## src/rtl/uart_pkg.sv

```systemverilog
// Shared state encoding, start-of-frame marker and discard cause codes.
// Latency: none (types and constants only).
// Backpressure: none (types and constants only).
package uart_pkg;

    typedef enum logic [2:0] {
        HUNT,
        LEN,
        PAY,
        CHK,
        OUT
    } state_t;

    localparam logic [7:0] SOF     = 8'hA5;

    localparam logic [1:0] ERR_LEN = 2'd1;
    localparam logic [1:0] ERR_CHK = 2'd2;
    localparam logic [1:0] ERR_TMO = 2'd3;

endpackage

```

## src/rtl/frame_buf.sv

```systemverilog
// Payload store: DEPTH x 8 register file, one write port, one async read port.
// Latency: write lands on the next rising edge; read data is combinational.
// Backpressure: none; the owner decides when to write and what to read.
module frame_buf #(
    parameter int DEPTH = 16,
    parameter int AW    = 4
) (
    input  logic          i_clk,
    input  logic          i_rst,
    input  logic          we,
    input  logic [AW-1:0] waddr,
    input  logic [7:0]    wdata,
    input  logic [AW-1:0] raddr,
    output logic [7:0]    rdata
);

    logic [7:0] mem [DEPTH];

    // Storage: cleared on reset, one byte written per enabled cycle.
    always_ff @(posedge i_clk or negedge i_rst) begin
        if (!i_rst) begin
            for (int i = 0; i < DEPTH; i++) begin
                mem[i] <= '0;
            end
        end else if (we) begin
            mem[waddr] <= wdata;
        end
    end

    assign rdata = mem[raddr];

endmodule

```

## src/rtl/frame_parser.sv

```systemverilog
// Frame decoder: hunts SOF, collects LEN-prefixed payload, checks additive sum, replays it.
// Latency: first payload byte is presented 1 cycle after the checksum byte is popped.
// Backpressure: FIFO is not popped while replaying; each byte is held until i_ack.
module frame_parser #(
    parameter int MAX_LEN = 16,
    parameter int TIMEOUT = 46080000
) (
    input  logic       i_clk,
    input  logic       i_rst,
    input  logic       i_ready,
    input  logic [7:0] i_D,
    output logic       o_read,
    output logic       o_valid,
    output logic [7:0] o_data,
    output logic       o_last,
    input  logic       i_ack,
    output logic [7:0] o_len,
    output logic       o_done,
    output logic       o_err,
    output logic [1:0] o_err_code,
    output logic       o_busy
);

    import uart_pkg::*;

    localparam int          AW        = (MAX_LEN > 1) ? $clog2(MAX_LEN) : 1;
    localparam logic [7:0]  MAX_LEN_B = 8'(MAX_LEN);
    // cnt_q holds the idle cycles already completed since the last accept or
    // state entry, so the current cycle is idle cycle cnt_q+1; abandon the
    // frame on idle cycle TIMEOUT-1 so the error lands TIMEOUT cycles after
    // the last byte.
    localparam logic [31:0] TMO_LAST  = (TIMEOUT >= 2) ? 32'(TIMEOUT - 2) : 32'd0;

    state_t      state_q, state_d;
    logic [7:0]  len_q, sum_q, idx_q;
    logic [31:0] cnt_q;
    logic        err_q, done_q;
    logic [1:0]  code_q;

    logic        accept, in_rx, tmo_hit, len_ok, chk_ok, idx_last;
    logic [7:0]  chk_sum, rdata;

    assign accept   = o_read;
    assign in_rx    = (state_q == LEN) || (state_q == PAY) || (state_q == CHK);
    assign tmo_hit  = in_rx && !accept && (cnt_q == TMO_LAST);
    assign len_ok   = (i_D != 8'd0) && (i_D <= MAX_LEN_B);
    assign chk_sum  = sum_q + i_D;
    assign chk_ok   = (chk_sum == 8'd0);
    assign idx_last = (idx_q == len_q - 8'd1);

    // State register.
    always_ff @(posedge i_clk or negedge i_rst) begin
        if (!i_rst) begin
            state_q <= HUNT;
        end else begin
            state_q <= state_d;
        end
    end

    // Next state: accepted bytes drive the frame walk; an accepted byte beats a timeout.
    always_comb begin
        state_d = state_q;
        case (state_q)
            HUNT: if (accept && (i_D == SOF)) state_d = LEN;
            LEN: begin
                if (accept)       state_d = len_ok ? PAY : HUNT;
                else if (tmo_hit) state_d = HUNT;
            end
            PAY: begin
                if (accept) begin
                    if (idx_last) state_d = CHK;
                end else if (tmo_hit) begin
                    state_d = HUNT;
                end
            end
            CHK: begin
                if (accept)       state_d = chk_ok ? OUT : HUNT;
                else if (tmo_hit) state_d = HUNT;
            end
            OUT:     if (i_ack && idx_last) state_d = HUNT;
            default: state_d = HUNT;
        endcase
    end

    // Outputs: pop the FIFO in every state except OUT (never while reset is held); replay from the buffer in OUT.
    always_comb begin
        o_read  = 1'b0;
        o_valid = 1'b0;
        o_data  = '0;
        o_last  = 1'b0;
        o_len   = '0;
        if (state_q == OUT) begin
            o_valid = 1'b1;
            o_data  = rdata;
            o_last  = idx_last;
            o_len   = len_q;
        end else begin
            o_read  = i_rst & i_ready;
        end
    end

    // Datapath: length, running sum, byte index, idle counter and registered pulses.
    always_ff @(posedge i_clk or negedge i_rst) begin
        if (!i_rst) begin
            len_q  <= '0;
            sum_q  <= '0;
            idx_q  <= '0;
            cnt_q  <= '0;
            err_q  <= 1'b0;
            done_q <= 1'b0;
            code_q <= '0;
        end else begin
            err_q  <= 1'b0;
            done_q <= 1'b0;
            cnt_q  <= (in_rx && !accept && !tmo_hit) ? cnt_q + 32'd1 : 32'd0;
            case (state_q)
                LEN: if (accept) begin
                    if (len_ok) begin
                        len_q <= i_D;
                        sum_q <= i_D;
                        idx_q <= '0;
                    end else begin
                        err_q  <= 1'b1;
                        code_q <= ERR_LEN;
                    end
                end
                PAY: if (accept) begin
                    sum_q <= sum_q + i_D;
                    idx_q <= idx_q + 8'd1;
                end
                CHK: if (accept) begin
                    if (chk_ok) begin
                        idx_q <= '0;
                    end else begin
                        err_q  <= 1'b1;
                        code_q <= ERR_CHK;
                    end
                end
                OUT: if (i_ack) begin
                    idx_q <= idx_q + 8'd1;
                    if (idx_last) done_q <= 1'b1;
                end
                default: ;
            endcase
            if (tmo_hit) begin
                err_q  <= 1'b1;
                code_q <= ERR_TMO;
            end
        end
    end

    frame_buf #(
        .DEPTH (MAX_LEN),
        .AW    (AW)
    ) u_buf (
        .i_clk (i_clk),
        .i_rst (i_rst),
        .we    ((state_q == PAY) && accept),
        .waddr (idx_q[AW-1:0]),
        .wdata (i_D),
        .raddr (idx_q[AW-1:0]),
        .rdata (rdata)
    );

    assign o_busy     = (state_q != HUNT);
    assign o_err      = err_q;
    assign o_done     = done_q;
    assign o_err_code = code_q;

endmodule
```

## config.mk

```make
export PLATFORM = ihp-sg13g2
export DESIGN_NAME = frame_parser
export DESIGN_NICKNAME = d
export VERILOG_FILES = /design/src/rtl/uart_pkg.sv /design/src/rtl/frame_buf.sv /design/src/rtl/frame_parser.sv
export SDC_FILE = /design/constraint.sdc
export NUM_CORES = 1
export LEC_CHECK = 0
export ABC_AREA = 1
export BUFFER_PORTS_ARGS = -buffer_cell sg13g2_buf_4
export CAP_MARGIN = 25
export CELL_PAD_IN_SITES_DETAIL_PLACEMENT = 0
export CELL_PAD_IN_SITES_GLOBAL_PLACEMENT = 1
export CORE_MARGIN = 25
export CORE_UTILIZATION = 35
export DETAILED_ROUTE_END_ITERATION = 8
export MAX_ROUTING_LAYER = Metal4
export PLACE_DENSITY_LB_ADDON = 0.1
export REMOVE_ABC_BUFFERS = 1
export SLEW_MARGIN = 20
export SYNTH_ARGS = -nofsm -noshare
export SYNTH_HDL_FRONTEND = slang
export SYNTH_HIERARCHICAL = 1
export SYNTH_SLANG_ARGS = --single-unit
```

## constraint.sdc

```tcl
create_clock -name i_clk -period 2.2 [get_ports i_clk]
set_input_delay 0.22 -clock i_clk [delete_from_list [all_inputs] [get_ports i_clk]]
set_output_delay 0.22 -clock i_clk [all_outputs]
set_load 0.1 [all_outputs]
```

==> metrics.txt, run 1 <==
row count 60; Worst path most repeated cell nand3_1; Synth cell types 32; largest net degree at the start of global routing 17; area delta synth->final 13.0%; #FFs+latches synth 191; max_cap viols 0; Final nets 1,427; Vias 8,509; diode count 0; Crit Path Class register to output port; Initial Util 35.3%; Comb pwr share 15.5%; Sw Ratio 22.2%; iteration-0 DRC count of the detailed router 367; Worst setup SP type register; part of the power in registers 51.9%; die width 278 um; synthesized area 18,200 um2; CP required 1.98 ns; fillers 3,355; critical path peak fanout 8; multiplexer area fraction after synthesis 0%; Synth Warn # 4; Metal4 Wirelength 556 um; compound-cell area share of the yosys netlist 9.16%; placed instance area 19,100 um2; TritonCTS buffer count 49; failing checks fanout limit; DR pass1 iterations 4; Max Slew Vio Count 0; internal power 0.00784 W; slew margin rel. 84.4%; RSZ-0062 raised after global routing false; RePlAce Congestion 0.591; min cycle time layout 2.01 ns; Final Hold Vio Count 0; pre-CTS setup slack 0.315 ns; Reg clk slew, reported paths 0.03 ns; HP Class input port to register; Slew @ Worst Pin 0.390 ns; Via density 6.02; initial antenna violation count 0; CTS tree done; ys flop type dfrbpq_1; nature of the critical path endpoint output port; period utilisation layout 91.3%; WL Metal3 18.3 mm; CP max-delay cell dfrbpq_2; H-tree levels 5; total congestion overflow 0; worst skew pair latency 0.38 ns; worst hold slack 0.0513 ns; wire per inst 27.1 um; Final Setup Violations 0; io pins 36; critical path data arrival time 1.79 ns; CTS Buffer Depth 3; final WL 38.3 mm; Lkg Pwr 2010 nW; Simple-Gate Fraction of Synth Area 30.5%; Fmax 498 MHz; PwrDens 489 nW/um2; Die Area 77,400 um2; post-route Metal2 wirelength 19.4 mm; Final ANT Viol Nets 0; Final Instance Area 20,600 um2; main combinational cell family by area after synthesis simple AND/OR/NAND/NOR gates; area leader, netlist dfrbpq_1; gr usage total 9.23%; syn avg cell area 14.6 um2; share of layout cells above drive strength 1 9.19%; vias in the first global route 9,173; Clock Sinks 191; outcome complete, but fails checks; Core Area 51,600 um2; top cell type's share of synthesized area 51.3%; largest cells by area after synthesis dfrbpq_1 51%, nand2_1 12%, o21ai_1 6.3%, nand3_1 5.3%, nor2_1 4.8%; register area share after synthesis 51.3%; Net Sw Power 0.00224 W; port bufs 35; drt drc 0; worst vdd ir 11.0 mV; Clk pwr share 32.6%; crit path cell chain inv_4 > buf_1 > buf_1 > nand2_1 > nand3_1 > nand3_1 > nand3_1 > nand2_1 > nor2b_1 > buf_4; chip height 278 um; crit-path max cell delay 0.26 ns; Tap Cells 0; first-pass GRT wire length 60.1 mm; max-fanout violation count 1; final worst slack 0.192 ns; xor and xnor area share after synthesis 1.59%; clock skew 0.00594 ns; setup_tns 0 ns; cell count after synthesis 1,250; root buffer cell buf_8; HPWL Detailed 29.4 mm
==> synthesized netlist by cell type, types with 3 or more instances <==
cell / count
nor3_1: 41
nor3_2: 6
buf_8: 5
xor2_1: 10
nor2_2: 8
buf_2: 15
nand2_1: 291
dfrbpq_1: 191
buf_1: 23
nand3_1: 106
nor2_1: 121
nand3b_1: 7
buf_4: 19
and2_1: 3
a21oi_1: 43
inv_1: 114
nand4_1: 11
a21oi_2: 4
nor2b_1: 17
a22oi_1: 5
o21ai_1: 126
nor4_1: 4
inv_4: 3
nand2b_1: 46
xnor2_1: 10
nand2_2: 13
==> critical path: cells and delay by family, from the launching register on <==
kind	cells	cell delay [ns]
buffers and inverters	4	0.54
DFF	1	0.26
and+or+nand+nor	6	0.63
==> cells in the final DEF, fill, tap and decap left out, drive strengths merged, types with 10 or more instances in the layout <==
cell / instances
xor2: 10
dfrbpq: 191
nand2: 304
nand2b: 46
nor2b: 18
nand3: 106
nor2: 129
a21oi: 47
nor3: 47
inv: 120
nand4: 11
xnor2: 10
o21ai: 126
buf: 224
==> state kept, by name (all words and copies together) (netlist names) <==
register    count
state_q         3
sum_q           8
idx_q           8
len_q           8
o_done          1
o_err_code      2
o_err           1
cnt_q          32
u_buf/mem     128
==> through the flow <==
| step | instances | power (W) | utilization (%) |
|---|---|---|---|
| after CTS | 1413 | 0.0102 | 39.9 |
| after global routing | 1414 | 0.0105 | 40.0 |
| after detailed placement | 1362 | 0.00686 | 36.9 |
| final | 1414 | 0.0101 | 40.0 |
| after floorplan | 1188 | 0.00627 | - |
| after global placement | 1362 | 0.00686 | 36.9 |
==> power by group through the flow <==
| stage | clock [W] | sequential [W] | combinational, W |
|---|---|---|---|
| 6_report | 0.00328 | 0.00523 | 0.00157 |
| 3_3_place_gp | 0 | 0.00527 | 0.00159 |
| 3_5_place_dp | 0 | 0.00528 | 0.00158 |
| 5_1_grt | 0.00349 | 0.00525 | 0.00176 |
| 4_1_cts | 0.00333 | 0.00523 | 0.00159 |
| 2_1_floorplan | 0 | 0.00534 | 0.000923 |
==> final timing paths <==
path,start,endpoint,slack [ns],cells past startpoint
max,idx_q[2]$_DFFE_PN0P_,o_data[7],0.19,10
min,i_D[1],len_q[1]$_DFFE_PN0P_,0.05,3
max reg2reg,cnt_q[0]$_DFF_PN0_,cnt_q[31]$_DFF_PN0_,0.35,11
min reg2reg,u_buf/mem[89]$_DFFE_PN0P_,u_buf/mem[89]$_DFFE_PN0P_,0.29,2
max in group asynchronous,i_rst,u_buf/mem[69]$_DFFE_PN0P_,0.96,6
min in group asynchronous,i_rst,len_q[7]$_DFFE_PN0P_,0.06,1
==> repair_timing <==
item,CTS,global route
resized for setup,0,6
hold buffers,1,0
setup buffers,0,1
endpoints found under the setup margin,0,9
endpoints found under the hold margin,1,0
==> cell type report <==
cell class | instances | area, um2 | share of cell area, %
clock inverter | 1 | 5.44 | 0.0264
multi-input combinational | 878 | 7520 | 36.5
clock buffer | 49 | 1500 | 7.30
sequential | 191 | 9360 | 45.4
timing repair buffer | 176 | 1560 | 7.58
inverter | 119 | 668 | 3.24
==> routing by layer <==
metal	global-route usage [%]	part of all wire (%)
Metal2	15.4	51
Metal3	11.7	48
Metal4	0	1.5
Metal5	-	0
==> cells by family after synthesis <==
kind of cell / after synthesis
simple gates: 678
flops: 191
compound gates: 180
xor+xnor: 20
buf+inv: 181
(Power assumes the default switching activity.)
==> run 2: changes to the inputs <==
--- a/config.mk
+++ b/config.mk
@@ -15,7 +15,6 @@
 export DETAILED_ROUTE_END_ITERATION = 8
 export MAX_ROUTING_LAYER = Metal4
 export PLACE_DENSITY_LB_ADDON = 0.1
-export REMOVE_ABC_BUFFERS = 1
 export SLEW_MARGIN = 20
 export SYNTH_ARGS = -nofsm -noshare
 export SYNTH_HDL_FRONTEND = slang
==> metrics.txt, run 2 (synthesized netlist as in run 1, its figures left out) <==
CP top delay family simple AND/OR/NAND/NOR gates (unchanged); period utilisation layout 91.9% (was 91.3%); die width 278 um (unchanged); failing checks fanout limit (unchanged); RSZ-0062 raised after global routing false (unchanged); critical path peak fanout 8 (unchanged); critical path data arrival time 1.80 ns (was 1.79 ns); Via density 5.90 (was 6.02); crit-path max cell delay 0.27 ns (was 0.26 ns); Lkg Pwr 2020 nW (was 2010 nW); CP max-delay cell dfrbpq_2 (unchanged); Final Hold Vio Count 0 (unchanged); Finished Core Util 40.0% (about the same); worst skew pair latency 0.38 ns (about the same); total congestion overflow 0 (unchanged); drt drc 0 (unchanged); Fmax 495 MHz (was 498 MHz); port bufs 35 (unchanged); TritonCTS buffer count 49 (unchanged); largest net degree at the start of global routing 17 (unchanged); wire per inst 26.9 um (was 27.1 um); RePlAce Congestion 0.600 (was 0.591); Total Power 0.0101 W (about the same); H-tree levels 5 (unchanged); most frequent cells in the layout 291 x nand2_1, 190 x dfrbpq_1, 126 x o21ai_1 (was 291 x nand2_1, 189 x dfrbpq_1, 133 x buf_1); PwrDens 489 nW/um2 (about the same); Worst setup SP type register (unchanged); Reg clk slew, reported paths 0.03 ns (about the same); max_cap viols 0 (unchanged); slew margin rel. 86.0% (was 84.4%); CP required 1.98 ns (about the same); commonest non-fill, non-tap cell in the layout nand2_1 (unchanged); initial antenna violation count 0 (unchanged); io pins 36 (unchanged); max-fanout violation count 1 (unchanged); chip height 278 um (unchanged); Crit Path Class register to output port (unchanged); Clock Sinks 191 (unchanged); DR pass1 iterations 6 (was 4); root buffer cell buf_8 (unchanged); Final Instance Area 20,600 um2 (about the same); most flop-heavy register u_buf/mem (unchanged); Die Area 77,400 um2 (unchanged); diode count 0 (unchanged); Final ANT Viol Nets 0 (unchanged); Worst path most repeated cell nand2_1 (was nand3_1); setup_tns 0 ns (unchanged); grt Metal3 use 11.4% (was 11.7%); Max Slew Vio Count 0 (unchanged); vias in the first global route 8,839 (was 9,173); placed instance area 19,100 um2 (about the same); crit path cell chain buf_4 > buf_1 > nand2_1 > nand3_1 > nand3_1 > nand2_1 > nand2_1 > nand2_1 > nor2b_1 > buf_4 (was inv_4 > buf_1 > buf_1 > nand2_1 > nand3_1 > nand3_1 > nand3_1 > nand2_1 > nor2b_1 > buf_4); nature of the critical path endpoint output port (unchanged); share of layout cells above drive strength 1 9.79% (was 9.19%); gr usage total 9.08% (was 9.23%); CTS Buffer Depth 3 (unchanged); first-pass GRT wire length 58.9 mm (was 60.1 mm); Initial Util 35.3% (unchanged); clock skew 0.00736 ns (was 0.00594 ns); Worst Path Buf+Inv 3 (was 4); worst vdd ir 13.1 mV (was 11.0 mV); Core Area 51,600 um2 (unchanged); pre-CTS setup slack 0.282 ns (was 0.315 ns); Slew @ Worst Pin 0.351 ns (was 0.390 ns); max reg flops 128 (unchanged); Final nets 1,422 (was 1,427); GR peak layer Metal2 (unchanged); HP Class input port to register (unchanged); iteration-0 DRC count of the detailed router 366 (was 367); syn nets 1,262; Final Setup Violations 0 (unchanged); Tap Cells 0 (unchanged); final WL 38.0 mm (was 38.3 mm); biggest regs u_buf/mem x128, cnt_q x32 (unchanged); Metal2 Track Usage GR 15.3% (was 15.4%); area delta synth->final 13.1% (was 13.0%); outcome complete, but fails checks (unchanged); HPWL Detailed 28.6 mm (was 29.4 mm); CTS tree done (unchanged); Vias 8,307 (was 8,509); min cycle time layout 2.02 ns (was 2.01 ns); row count 60 (unchanged); final worst slack 0.179 ns (was 0.192 ns); Metal4 Use GR 0% (unchanged)
run 2: where the power goes:
group / internal [W] / switching [W]
logic: 0.000570 / 0.000994
registers: 0.00510 / 0.000121
clock network: 0.00216 / 0.00113
total: 0.00783 / 0.00225
run 2: through the flow:
stage / cells / hold slack (ns)
floorplan: 1250 / 0.265
global placement: 1357 / 0.276
detailed placement: 1357 / 0.279
CTS: 1408 / 0.0359
global route: 1409 / 0.0366
finish: 1409 / 0.0505
run 2: final timing paths:
check,from,cells past startpoint,slack [ns],endpoint
max in group asynchronous,i_rst,6,0.87,u_buf/mem[72]$_DFFE_PN0P_
max,idx_q[2]$_DFFE_PN0P_,10,0.18,o_data[5]
min reg2reg,u_buf/mem[68]$_DFFE_PN0P_,2,0.29,u_buf/mem[68]$_DFFE_PN0P_
max reg2reg,cnt_q[0]$_DFF_PN0_,11,0.32,cnt_q[31]$_DFF_PN0_
min in group asynchronous,i_rst,1,0.07,len_q[6]$_DFFE_PN0P_
min,i_D[6],3,0.05,u_buf/mem[86]$_DFFE_PN0P_
run 2: routing by layer:
metal	up-vias	wire, um
Metal5	-	0
Metal4	0	191
Metal3	43	17900
Metal1	4496	-
Metal2	3768	19800
run 2: worst reg2reg max path: cells and delay by family (launching register included):
family	cells	stage delay, ns
flip-flops	1	0.21
AND/OR/NAND/NOR	11	1.56
run 2: layout make-up:
type	count	area, um2
clock inverter	1	5.44
sequential	191	9360
fill	3300	31000
inverter	119	668
clock buffer	49	1500
timing repair buffer	171	1560
multi-input combinational	878	7520
run 2: what timing repair did:
item,in CTS,in global routing
resized for setup,1,2
endpoints found under the hold margin,1,0
hold buffers,1,0
setup buffers,0,1
pin swaps,0,1
cloned,0,0
setup endpoints to repair,1,9
